**src/rtl/haraka_pkg.sv**
```systemverilog
// Shared types and constants for the SHAKE256 absorb/squeeze datapath.
// Squeeze-side state encoding lives next to the sponge constants.
package haraka_pkg;

    localparam int BLOCK_WIDTH  = 256;
    localparam int PACKET_WIDTH = 8;

    // SHAKE256 sponge parameters shared with the absorb-side deserializer
    localparam int         SHAKE256_RATE_BITS  = 1088;
    localparam int         SHAKE256_RATE_BYTES = SHAKE256_RATE_BITS / 8;
    localparam logic [7:0] SHAKE256_PAD_FIRST  = 8'h1F;
    localparam logic [7:0] SHAKE256_PAD_LAST   = 8'h80;

    typedef enum logic [1:0] {
        IDLE,
        WAIT_BLOCK,
        SHIFT,
        DONE
    } sq_state_e;

endpackage

```
**src/rtl/squeeze_serializer.sv**
```systemverilog
// SHAKE256 squeeze output stage: splits 256-bit blocks into bytes, LSB first,
// stops after out_len bytes and requests further blocks as needed.
module squeeze_serializer
    import haraka_pkg::*;
#(
    parameter int IN_WIDTH             = BLOCK_WIDTH,
    parameter int OUT_WIDTH            = PACKET_WIDTH,
    parameter int PACKETS_IN_BLOCK     = IN_WIDTH / OUT_WIDTH,
    parameter int PACKET_COUNTER_WIDTH = $clog2(PACKETS_IN_BLOCK),
    parameter int LEN_WIDTH            = 16
) (
    input  logic                 clk,
    input  logic                 clear_n,
    input  logic                 start,
    input  logic [LEN_WIDTH-1:0] out_len,
    input  logic [IN_WIDTH-1:0]  block_in,
    input  logic                 block_valid,
    output logic                 block_ready,
    output logic [OUT_WIDTH-1:0] serial_out,
    output logic                 serial_valid,
    input  logic                 serial_ready,
    output logic                 squeeze_req,
    output logic                 done
);

    localparam logic [PACKET_COUNTER_WIDTH-1:0] LAST_PKT =
        PACKET_COUNTER_WIDTH'(PACKETS_IN_BLOCK - 1);

    sq_state_e                     state_q, state_d;
    logic [IN_WIDTH-1:0]           shreg_q, shreg_d;
    logic [PACKET_COUNTER_WIDTH-1:0] cnt_q, cnt_d;
    logic [LEN_WIDTH-1:0]          rem_q, rem_d;
    logic                          sq_req_q, sq_req_d;

    always_ff @(posedge clk or negedge clear_n) begin
        if (!clear_n) begin
            state_q  <= IDLE;
            shreg_q  <= '0;
            cnt_q    <= '0;
            rem_q    <= '0;
            sq_req_q <= 1'b0;
        end else begin
            state_q  <= state_d;
            shreg_q  <= shreg_d;
            cnt_q    <= cnt_d;
            rem_q    <= rem_d;
            sq_req_q <= sq_req_d;
        end
    end

    always_comb begin
        state_d  = state_q;
        shreg_d  = shreg_q;
        cnt_d    = cnt_q;
        rem_d    = rem_q;
        sq_req_d = 1'b0;
        case (state_q)
            IDLE, DONE: begin
                if (start) begin
                    if (out_len != '0) begin
                        rem_d   = out_len;
                        state_d = WAIT_BLOCK;
                    end else begin
                        state_d = DONE;
                    end
                end
            end
            WAIT_BLOCK: begin
                if (block_valid) begin
                    shreg_d = block_in;
                    cnt_d   = '0;
                    state_d = SHIFT;
                end
            end
            SHIFT: begin
                if (serial_ready) begin
                    shreg_d = shreg_q >> OUT_WIDTH;
                    cnt_d   = cnt_q + 1'b1;
                    if (rem_q != '0) rem_d = rem_q - 1'b1;
                    // Last owed byte ends the run even mid-block; the rest is dropped
                    if (rem_q <= LEN_WIDTH'(1)) begin
                        state_d = DONE;
                    end else if (cnt_q == LAST_PKT) begin
                        state_d  = WAIT_BLOCK;
                        sq_req_d = 1'b1;
                    end
                end
            end
            default: state_d = IDLE;
        endcase
    end

    assign block_ready  = (state_q == WAIT_BLOCK);
    assign serial_valid = (state_q == SHIFT);
    assign serial_out   = serial_valid ? shreg_q[OUT_WIDTH-1:0] : '0;
    assign squeeze_req  = sq_req_q;
    assign done         = (state_q == DONE);

endmodule

```
**config.mk**
```make
export PLATFORM = asap7
export DESIGN_NAME = squeeze_serializer
export DESIGN_NICKNAME = d
export VERILOG_FILES = /design/src/rtl/haraka_pkg.sv /design/src/rtl/squeeze_serializer.sv
export SDC_FILE = /design/constraint.sdc
export NUM_CORES = 1
export LEC_CHECK = 0
export BUFFER_PORTS_ARGS = -buffer_cell BUFx2_ASAP7_75t_R
export CAP_MARGIN = 20
export CORE_ASPECT_RATIO = 0.9
export CORE_UTILIZATION = 58
export CORNER = WC
export CTS_BUF_LIST = BUFx4_ASAP7_75t_R
export DETAILED_ROUTE_END_ITERATION = 12
export PLACE_DENSITY_LB_ADDON = 0.08
export RECOVER_POWER = 50
export SKIP_CTS_REPAIR_TIMING = 1
export SYNTH_ARGS = -nofsm -noshare
export SYNTH_HDL_FRONTEND = slang
export SYNTH_SLANG_ARGS = --single-unit
```
**constraint.sdc**
```tcl
# times in ps, capacitances in fF
create_clock -name clk -period 630 [get_ports clk]
set_input_delay 31.5 -clock clk [delete_from_list [all_inputs] [get_ports clk]]
set_output_delay 31.5 -clock clk [all_outputs]
set_load 2 [all_outputs]
```
-- After elaboration in Yosys (flattened, before gate mapping)
Cells that the tools add are included.
- memories: 0
- flip-flop bits (word level): 280
- RAM bits: 0
- latch bits: 0
- memory bits (read-only): 0
- output and inout bits: 12
- div/mod/pow operators: 0
- shift operators: 0
- eq/ne operators: 10
- reductions and logical operators: 9
- $add $sub $neg: 2
- $mul: 0
- order comparisons: 1
- multiplexer cells: 23
- bitwise gates (word level): 0
- operator list (operator ; count):
    256-bit 2-to-1 mux ; 2
    256-bit one-hot mux with 2 select lines ; 1
    16-bit 2-to-1 mux ; 4
    16-bit one-hot mux with 2 select lines ; 1
    16-bit nonzero test ; 2
    16-bit by 1-bit <= comparator with 1-bit output, second input constant ; 1
    16-bit by 1-bit subtractor with 16-bit output, second input constant ; 1
    2-bit 2-to-1 mux ; 6
    5-bit 2-to-1 mux ; 2
    5-bit one-hot mux with 2 select lines ; 1
    8-bit 2-to-1 mux ; 1
    2-bit inequality test, second input constant ; 3
    2-bit one-hot mux with 3 select lines ; 1
    5-bit by 1-bit adder with 5-bit output, second input constant ; 1
    5-bit == test, second input constant ; 1
    5-bit AND reduction ; 1
    2-bit == test, second input constant ; 2
    1-bit 2-to-1 mux ; 4
    2-bit by 1-bit inequality test with 1-bit output, second input constant ; 2
    4-bit AND reduction ; 1
    2-bit nonzero test ; 2
    3-bit by 1-bit inequality test with 1-bit output, second input constant ; 1
    3-bit AND reduction ; 1
    2-bit by 1-bit == test with 1-bit output, second input constant ; 1
    other kinds (2) ; 2

-- Depth between registers and ports, before layout
Gate-level depths: netlist of the first run.
- depth after elaboration: 5
- gate-level depth with buffers: 9
- depth with buffers taken out: 6

-- Worst setup path after synthesis of the first run
OpenSTA, ideal clock, no wires.
- kind: register to register
- start: reg rem_q[1]
- end: reg rem_q[11]
- arrival: 427.5 ps
- setup slack: 163.9 ps
- cell stages (with the launch flop): 9
- cell sequence: DFFASRHQNx1 > AND4x1 > AND3x1 > NAND2x1 > OA211x2 > BUFx6f > BUFx6f > AO21x1 > OAI21x1
- cells in the longest elaborated chain, start to end: 4
- elaborated cells on any way between the ends: 7
- those cells by class: add/sub (1); eq/ne (1); mux (3); reduce/logical (2)
- ends and longest elaborated chain (what ; line ; source):
    from (decl) ; squeeze_serializer.sv:32 ; logic [LEN_WIDTH-1:0] rem_q, rem_d;
    from (signal assigned) ; squeeze_serializer.sv:46 ; rem_q <= rem_d;
    16-bit by 1-bit subtractor with 16-bit output ; squeeze_serializer.sv:79 ; if (rem_q != '0) rem_d = rem_q - 1'b1;
    16-bit 2-to-1 mux ; squeeze_serializer.sv:79 ;
    16-bit 2-to-1 mux ; squeeze_serializer.sv:76 ; if (serial_ready) begin
    16-bit one-hot mux with 2 select lines ; squeeze_serializer.sv:57 ; case (state_q)
Parallel ways exist; a longest one is shown, timed or not. The select of a mux whose other input is x is not followed.
A chain may end at the register's enable or synchronous reset.

-- Worst setup path in the final report of the first run
- start: reg state_q[0]
- end: out serial_out[1]
- cells in the longest elaborated chain, start to end: 2
- ends and longest elaborated chain (what ; line ; source):
    from (decl) ; squeeze_serializer.sv:29 ; sq_state_e state_q, state_d;
    from (signal assigned) ; squeeze_serializer.sv:43 ; state_q <= state_d;
    2-bit == test ; squeeze_serializer.sv:94 ; assign serial_valid = (state_q == SHIFT);
    8-bit 2-to-1 mux ; squeeze_serializer.sv:95 ; assign serial_out = serial_valid ? shreg_q[OUT_WIDTH-1:0] : '0;
    to (decl) ; squeeze_serializer.sv:19 ; output logic [OUT_WIDTH-1:0] serial_out,
Every way passes these cells.

==> results of run 1 <==
-- cells in the final DEF, fill, tap and decap left out, types with 2 or more instances in the layout --
cell type	count
AND2x2	8
AND3x1	12
AND4x1	5
AO21x1	26
AO21x2	2
AO32x1	8
AOI21x1	262
AOI22x1	5
BUFx2	716
BUFx3	7
BUFx4	67
BUFx5	3
BUFx6f	8
DFFASRHQNx1	280
INVx1	23
INVx2	18
NAND2x1	257
NOR2x1	12
OA211x2	251
OA21x2	10
OAI21x1	9
OAI22x1	6
OR2x2	4
OR3x1	2
OR4x1	6
TIEHIx1	280
-- cells by family (layout without fill, tap and decap cells) --
family,Yosys count,after routing,share of synthesized area (%)
compound gates,582,582,31.8
buf+inv,155,844,5.11
flops,280,280,50.2
other cells,1,280,0.0207
simple gates,309,309,12.9
-- area by class of cell --
class                   count  area share (%)
tie cells                 280            4.37
clock inverters            18           0.374
flip-flops and latches    280            37.8
multi-input cells         891            33.8
repair buffers            736            19.5
clock buffers              67            2.44
inverters                  23           0.359
well taps                 132            1.37
-- per-stage QoR --
stage / TNS, ps / std cells / util [%] / cell area [um^2]
floorplan: 0 / 1606 / - / 224
global placement: 0 / 1935 / 67.9 / 243
detailed placement: 0 / 1935 / 67.9 / 243
CTS: -33.4 / 2020 / 70.1 / 251
global route: 0 / 2427 / 78.4 / 281
finish: 0 / 2427 / 78.4 / 281
-- routing by layer --
layer,share of wire (%),wire (um),vias up,track usage [%]
M7,0,0,-,0
M6,0,0,0,0
M5,4.9,258,2,4.20
M4,14,710,241,3.91
M3,49,2590,1486,23.0
M2,32,1670,9794,31.1
M1,-,-,6350,-
-- state kept, by name (all words and copies together), names as in the netlist --
register / count
cnt_q: 5
rem_q: 16
squeeze_req: 1
shreg_q: 256
state_q: 2
-- tightest hold or removal path: stages --
cell	delay, ps
BUFx2	24
NAND2x1	16
OA211x2	35
AOI21x1	12
-- how the worst max path moves through the flow --
stage               start            end  slack (ps)  depth (start not counted)
3_5_place_dp     rem_q[1]       rem_q[2]          99                          7
5_1_grt        state_q[0]  serial_out[1]           2                          6
4_1_cts        state_q[0]  serial_out[3]         -12                          6
6_report       state_q[0]  serial_out[1]          23                          6
2_1_floorplan    rem_q[1]      rem_q[11]         164                          8
3_3_place_gp   state_q[0]       rem_q[0]         104                          7
-- report_power, final --
part	internal, mW	leakage, nW	total, mW	switching, mW
Combinational	0.486	1730	1.08	0.590
Sequential	0.744	740	0.906	0.160
Clock	0.153	123	0.306	0.153
==> flow_summary.yaml, run 1 <==
floorplan:
  core_um2: 358
  initial_core_util_pct: 59.1
  die_h_um: 20.1
  dieWidth_um: 22.1
  ios: 289
  die_area_um2: 445
  core.rowCount: 66
detailed_routing:
  dr.pass1.iters: 5
  vias: 17873
  ant_nets: 0
  drtIter0Drc: 616
  drcViolationCount: 0
  routed_wl_um: 5230
  wl_per_cell_um: 2.15
  vias_per_cell: 7.36
power:
  leakage_nw: 2600
  power_density_nw_per_um2: 8160
  ir_worst_vdd_mv: 3.06
  finalPower_mw: 2.29
setup_path:
  path_common_cell: "BUFx2"
  crit_buf_inv: 4
  start_kind: "register"
  cp_slowest_stage_delay_ps: 121
  end_kind: "output pin"
  r2r_setup_slack_ps: 58
  timing.setup.critical_path_class: "register to output pin"
  arrival_ps: 575
  critPathTopFamily: "buffers and inverters"
  r2r-end: "shreg_q[123]"
  path_max_fanout: 65
  crit_required_ps: 599
  cp_slowest_cell: "DFFASRHQNx1"
  worstPathCellList: "BUFx2 -> NAND2x2 -> BUFx2 -> BUFx10 -> NOR2x1 -> BUFx2"
  rr_startpoint: "state_q[0]"
  r2r_cells: 8
placement:
  place_congestion: 0.571
  io_buffers: 288
  place_ws_ps: 98.6
  dp_hpwl_um: 3320
synthesis:
  syn_area_um2: 212
  syn_area_per_cell_um2: 0.159
  synth-seq-cells: 280
  yosys-top-cells-area: "DFFASRHQNx1 50%, AOI21x1 14%, OA211x2 14%"
  synth_most_common_cell: "DFFASRHQNx1"
  yosysSeqAreaShare_pct: 50.2
  netlist.area_leader.share_pct: 50.2
  synth_warnings: 1
  synth_common_cells: "280 x DFFASRHQNx1, 262 x AOI21x1, 258 x NAND2x1"
  synthCells: 1327
  yosysUniqueCellTypes: 28
  synth_flop_cell: "DFFASRHQNx1"
  async_flop_share_pct: 100
  yosys.area.top_type: "DFFASRHQNx1"
timing:
  max_slew.worst_pin.slew_ps: 575
  maxSlewHeadroom_pct: -79.8
  hold_viol: 148
  post-route-min-period_ps: 607
  drv_slew: 284
  period_share_pct: 96.3
  whs_ps: -51.3
  fmax_mhz: 1650
  setup_ws_ps: 23.1
  finClkSkew_ps: 11.2
  setup_violations: 0
  rsz0062_at_grt: "true"
hold_path:
  hold_path_class: "input pin to register"
  min_from: "block_in[200]"
  hold_depth: 4
  min_delay_worst_endpoint: "shreg_q[200]"
clock_network:
  cts_root_buf: "BUFx4"
  clk_path_buf_depth: 3
  cts_tree: "built"
  clk_pin_slew_ps: 28
  cts_max_level: 2
  cts_buffers: 48
  cts_sinks: 280
  insertion_delay_ps: 143
final_layout:
  antenna_cells: 0
  multi_input_area_um2: 94.7
  layout.nets: 2537
  regArea_um2: 106
  drive_gt1_share_pct: 47.8
  areaGrowthSynthToFinish_pct: 32.6
  fillers: 1635
status:
  status: "complete, but fails checks"
  violations: "negative hold slack, max-slew violations"
flow_run:
  drv_cap: 0
global_route:
  grt_pass1_vias: 14220
  grt_overflow_total: 0
  grt_pass1_wl_um: 7290
  grt_max_degree: 87
  grt_use_total_pct: 12.5
No activity file was read; power rests on OpenSTA's default activity.
==> run 2, diff against run 1 <==
--- a/config.mk
+++ b/config.mk
@@ -14,6 +14,7 @@
 export DETAILED_ROUTE_END_ITERATION = 12
 export PLACE_DENSITY_LB_ADDON = 0.08
 export RECOVER_POWER = 50
+export SETUP_SLACK_MARGIN = 50.0
 export SKIP_CTS_REPAIR_TIMING = 1
 export SYNTH_ARGS = -nofsm -noshare
 export SYNTH_HDL_FRONTEND = slang
==> flow_summary.yaml, run 2 (same netlist as run 1, synthesis figures left out) <==
status:
  status: "complete, but fails checks"
  violations: "negative hold slack, max-slew violations"
setup_path:
  r2r_cells: 7
  arrival_ps: 706
  start_kind: "register"
  end_kind: "register"
  worstPathCellList: "NAND2x1 -> NOR2x1 -> BUFx2 -> AOI21x1 -> BUFx2 -> BUFx2 -> AOI21x1"
  path_max_fanout: 27
  cp_slowest_stage_delay_ps: 140
  rr_startpoint: "state_q[0]"
  path_common_cell: "BUFx2"
  timing.setup.critical_path_class: "register to register"
  r2r-end: "shreg_q[126]"
  cp_slowest_cell: "BUFx2"
  crit_required_ps: 755
  r2r_setup_slack_ps: 50
detailed_routing:
  routed_wl_um: 5260
  vias: 17869
  dr.pass1.iters: 4
  drtIter0Drc: 593
  ant_nets: 0
  vias_per_cell: 7.36
  wl_per_cell_um: 2.16
  drcViolationCount: 0
power:
  power_density_nw_per_um2: 8190
  leakage_nw: 2610
  finalPower_mw: 2.30
  ir_worst_vdd_mv: 3.05
timing:
  drv_slew: 284
  finClkSkew_ps: 10.9
  period_share_pct: 92.1
  post-route-min-period_ps: 580
  setup_violations: 0
  fmax_mhz: 1720
  hold_viol: 148
  max_slew.worst_pin.slew_ps: 574
  setup_tns_ps: 0
  rsz0062_at_grt: "true"
  whs_ps: -51.1
  maxSlewHeadroom_pct: -79.4
final_layout:
  fillers: 1630
  layout.nets: 2538
  antenna_cells: 0
  final_common_cell: "BUFx2"
  drive_gt1_share_pct: 47.8
  reg.largest.list: "shreg_q x256, rem_q x16, cnt_q x5"
  regArea_um2: 106
  areaGrowthSynthToFinish_pct: 32.8
  final_area_um2: 281
  multi_input_area_um2: 94.7
  largest_register_ffs: 256
  regMostFlops: "shreg_q"
  final_cell_mix: "715 x BUFx2, 280 x DFFASRHQNx1, 280 x TIEHIx1, 262 x AOI21x1, 257 x NAND2x1"
floorplan:
  core.rowCount: 66
  dieWidth_um: 22.1
  die_h_um: 20.1
  initial_core_util_pct: 59.1
  ios: 289
  die_area_um2: 445
  core_um2: 358
hold_path:
  min_from: "block_in[200]"
  hold_depth: 4
  hold_path_class: "input pin to register"
  min_delay_worst_endpoint: "shreg_q[200]"
global_route:
  grt_pass1_wl_um: 7290
  grt_overflow_total: 0
  grt_pass1_vias: 14220
  grt_use_total_pct: 12.5
  grt_max_degree: 87
clock_network:
  cts_tree: "built"
  cts_buffers: 48
  clk_pin_slew_ps: 28
  insertion_delay_ps: 143
  cts_sinks: 280
  clk_path_buf_depth: 3
  cts_max_level: 2
  cts_root_buf: "BUFx4"
placement:
  io_buffers: 288
  place_congestion: 0.571
  dp_hpwl_um: 3320
  postPlaceCellArea_um2: 243
flow_run:
  drv_cap: 0
==> run 2: area by class of cell <==
cell class / instances / share of cell area, %
clock buffers: 67 / 2.43
clock inverters: 18 / 0.373
inverters: 23 / 0.358
multi-input cells: 891 / 33.7
flip-flops and latches: 280 / 37.8
well taps: 132 / 1.37
tie cells: 280 / 4.36
repair buffers: 737 / 19.7
==> run 2: report_power, final <==
part	switching [mW]	internal (mW)	total (mW)
Sequential	0.161	0.744	0.906
Clock	0.153	0.153	0.307
Combinational	0.593	0.494	1.09
==> run 2: layer usage <==
metal | vias up | global-route usage, % | wire length (um) | share of wire (%)
M7 | - | 0 | 0 | 0
M6 | 2 | 0 | 0 | 0
M5 | 4 | 4.20 | 262 | 5.0
M4 | 247 | 3.91 | 708 | 13
M3 | 1479 | 23.0 | 2620 | 50
M2 | 9785 | 31.1 | 1670 | 32
M1 | 6352 | - | - | -
==> run 2: worst max path at each step <==
stage | start | cells past startpoint | slack, ps | end
global route | state_q[0] | 7 | 36 | shreg_q[126]
floorplan | rem_q[1] | 8 | 164 | rem_q[11]
global placement | state_q[0] | 7 | 104 | rem_q[0]
CTS | state_q[0] | 6 | -12 | serial_out[3]
detailed placement | rem_q[1] | 7 | 99 | rem_q[2]
finish | state_q[0] | 7 | 50 | shreg_q[126]
==> run 2: stage by stage <==
stage / setup WS, ps / hold slack, ps / utilization, % / instances
finish: 49.7 / -51.1 / 78.5 / 2428
global route: 36.2 / -60.8 / 78.5 / 2428
CTS: -12.2 / -98.5 / 70.1 / 2020
detailed placement: 98.6 / 63.3 / 67.9 / 1935
global placement: 104 / 68.8 / 67.9 / 1935
floorplan: 164 / 3.25 / - / 1606
==> run 2: worst max-delay path, delay by kind of cell (launching register included) <==
kind	cells	cell delay, ps
compound gates	2	69
buf+inv	3	266
flops	1	126
simple gates	2	83
==> run 3, diff against run 2 <==
--- a/config.mk
+++ b/config.mk
@@ -5,10 +5,11 @@
 export SDC_FILE = /design/constraint.sdc
 export NUM_CORES = 1
 export LEC_CHECK = 0
+export ABC_AREA = 1
 export BUFFER_PORTS_ARGS = -buffer_cell BUFx2_ASAP7_75t_R
 export CAP_MARGIN = 20
 export CORE_ASPECT_RATIO = 0.9
-export CORE_UTILIZATION = 58
+export CORE_UTILIZATION = 59
 export CORNER = WC
 export CTS_BUF_LIST = BUFx4_ASAP7_75t_R
 export DETAILED_ROUTE_END_ITERATION = 12
==> flow_summary.yaml, run 3 <==
synthesis:
  syn_area_per_cell_um2: 0.138
  synth_warnings: 1
  async_flop_share_pct: 100
  yosys-top-cells-area: "DFFASRHQNx1 47%, NOR2x1 21%, AO21x1 20%"
  yosys.area.top_type: "DFFASRHQNx1"
  synth_flop_cell: "DFFASRHQNx1"
  netlist.area_leader.share_pct: 47.1
  synthCells: 1635
  synth_common_cells: "529 x NOR2x1, 508 x AO21x1, 280 x DFFASRHQNx1"
  yosysUniqueCellTypes: 28
  synth-seq-cells: 280
  yosysSeqAreaShare_pct: 47.1
  syn_area_um2: 225
  synth_most_common_cell: "NOR2x1"
clock_network:
  cts_buffers: 49
  cts_tree: "built"
  cts_max_level: 2
  insertion_delay_ps: 151
  clk_pin_slew_ps: 30
  cts_root_buf: "BUFx4"
  clk_path_buf_depth: 3
  cts_sinks: 280
global_route:
  grt_max_degree: 80
  grt_util_m4_pct: 4.39
  m2_usage_pct: 28.7
  grt_pass1_vias: 15177
  grt_pass1_wl_um: 7430
  grtUsagem3_pct: 23.1
  grt_overflow_total: 0
  busiest_layer: "M2"
  grt_use_total_pct: 12.1
setup_path:
  cp_slowest_cell: "DFFASRHQNx1"
  r2r_cells: 8
  timing.setup.critical_path_class: "register to register"
  start_kind: "register"
  path_max_fanout: 40
  end_kind: "register"
  path_common_cell: "BUFx2"
  crit_required_ps: 766
  worstPathCellList: "BUFx2 -> AND3x4 -> INVx1 -> NAND2x2 -> BUFx2 -> BUFx6f -> NOR2x1 -> AO21x1"
  arrival_ps: 729
  cp_slowest_stage_delay_ps: 123
floorplan:
  core.rowCount: 68
  dieWidth_um: 22.6
  ios: 289
  initial_core_util_pct: 59.7
  die_h_um: 20.5
  die_area_um2: 464
  core_um2: 378
timing:
  setup_ws_ps: 37.2
  finClkSkew_ps: 12.2
  maxSlewHeadroom_pct: -62.9
  hold_viol: 121
  period_share_pct: 94.1
  drv_slew: 213
  fmax_mhz: 1690
  setup_violations: 0
  rsz0062_at_grt: "false"
  max_slew.worst_pin.slew_ps: 521
  whs_ps: -58.2
  post-route-min-period_ps: 593
power:
  leakage_nw: 2820
  ir_worst_vdd_mv: 3.59
  power_density_nw_per_um2: 7980
  finalPower_mw: 2.39
placement:
  placed_cells: 2256
  dp_hpwl_um: 3410
  io_buffers: 288
  place_congestion: 0.581
  place_ws_ps: 98.9
final_layout:
  areaGrowthSynthToFinish_pct: 33.0
  fin_cells: 2815
  multi_input_area_um2: 107
  final_common_cell: "BUFx2"
  drive_gt1_share_pct: 34.6
  regArea_um2: 106
  layout.nets: 2924
  largest_register_ffs: 256
  antenna_cells: 0
  regMostFlops: "shreg_q"
  reg.largest.list: "shreg_q x256, rem_q x16, cnt_q x5"
  fillers: 1743
  final_cell_mix: "785 x BUFx2, 529 x NOR2x1, 508 x AO21x1, 280 x DFFASRHQNx1, 280 x TIEHIx1"
status:
  violations: "negative hold slack, max-slew violations"
  status: "complete, but fails checks"
detailed_routing:
  ant_nets: 0
  drtIter0Drc: 542
  wl_m3_um: 2760
  wl_per_cell_um: 1.95
  drcViolationCount: 0
  routed_wl_um: 5480
  vias: 18965
  dr.pass1.iters: 4
  vias_per_cell: 6.74
  dr_wl_m4_um: 739
  wl_m2_um: 1700
hold_path:
  hold_depth: 3
  hold_path_class: "input pin to register"
flow_run:
  drv_cap: 0
==> run 3: cell types whose count changed after synthesis, sizes merged, moves of 8 or more <==
cell and delta:
NOR2 +520, AO21 +480, OA211 -251, AOI21 -242, NAND2 -225, INV +27, OAI21 +27, BUF -10
NAND3 +8, XOR2 +8
==> run 3: metal layers <==
| metal | share of wire, % | vias up |
|---|---|---|
| M7 | 0 | - |
| M6 | 0 | 0 |
| M5 | 5.0 | 0 |
| M4 | 13 | 265 |
| M3 | 50 | 1498 |
| M2 | 31 | 10087 |
| M1 | - | 7115 |
==> run 3: logic make-up (layout without fill, tap and decap cells) <==
kind of cell | after synthesis | in the layout | synth area share [%]
AO/OA/AOI/OAI | 578 | 578 | 23.3
XOR/XNOR | 8 | 8 | 0.569
adder cells (fa/ha/maj) | 1 | 1 | 0.0582
buffers and inverters | 172 | 937 | 5.24
flip-flops | 280 | 280 | 47.1
other | 1 | 280 | 0.0194
AND/OR/NAND/NOR | 595 | 595 | 23.7
==> run 3: cell type report <==
type                            count  area share (%)
Clock buffer                       66            2.25
Clock inverter                     17           0.336
Inverter                           50           0.763
Multi-Input combinational cell   1182            35.8
Sequential cell                   280            35.4
Tap cell                          136            1.32
Tie cell                          280            4.08
Timing Repair Buffer              804            20.0
==> run 3: worst paths after layout <==
check / start / end / slack, ps
min in group asynchronous: clear_n / shreg_q[155] / 42
max in group asynchronous: clear_n / shreg_q[106] / 341
hold reg to reg: cnt_q[2] / cnt_q[2] / 86
setup / recovery: state_q[0] / shreg_q[15] / 37
setup reg to reg: state_q[0] / shreg_q[15] / 37
hold / removal: block_in[212] / shreg_q[212] / -58
==> run 3: through the flow <==
step,setup TNS (ps),area [um^2],utilization [%]
3_3_place_gp,0,257,68.1
3_5_place_dp,0,257,68.1
2_1_floorplan,0,238,-
6_report,0,300,79.4
5_1_grt,0,300,79.4
4_1_cts,-393,265,70.2
==> run 3: power by group <==
group / switching, mW / internal (mW)
clock network: 0.154 / 0.151
logic: 0.617 / 0.585
registers: 0.185 / 0.698
==> run 3: worst max-delay path: cells and delay by family, from the launching register on <==
family,cells,cell delay [ps]
buffers and inverters,4,258
AND/OR/NAND/NOR,3,138
flip-flops,1,123
AO/OA/AOI/OAI,1,38
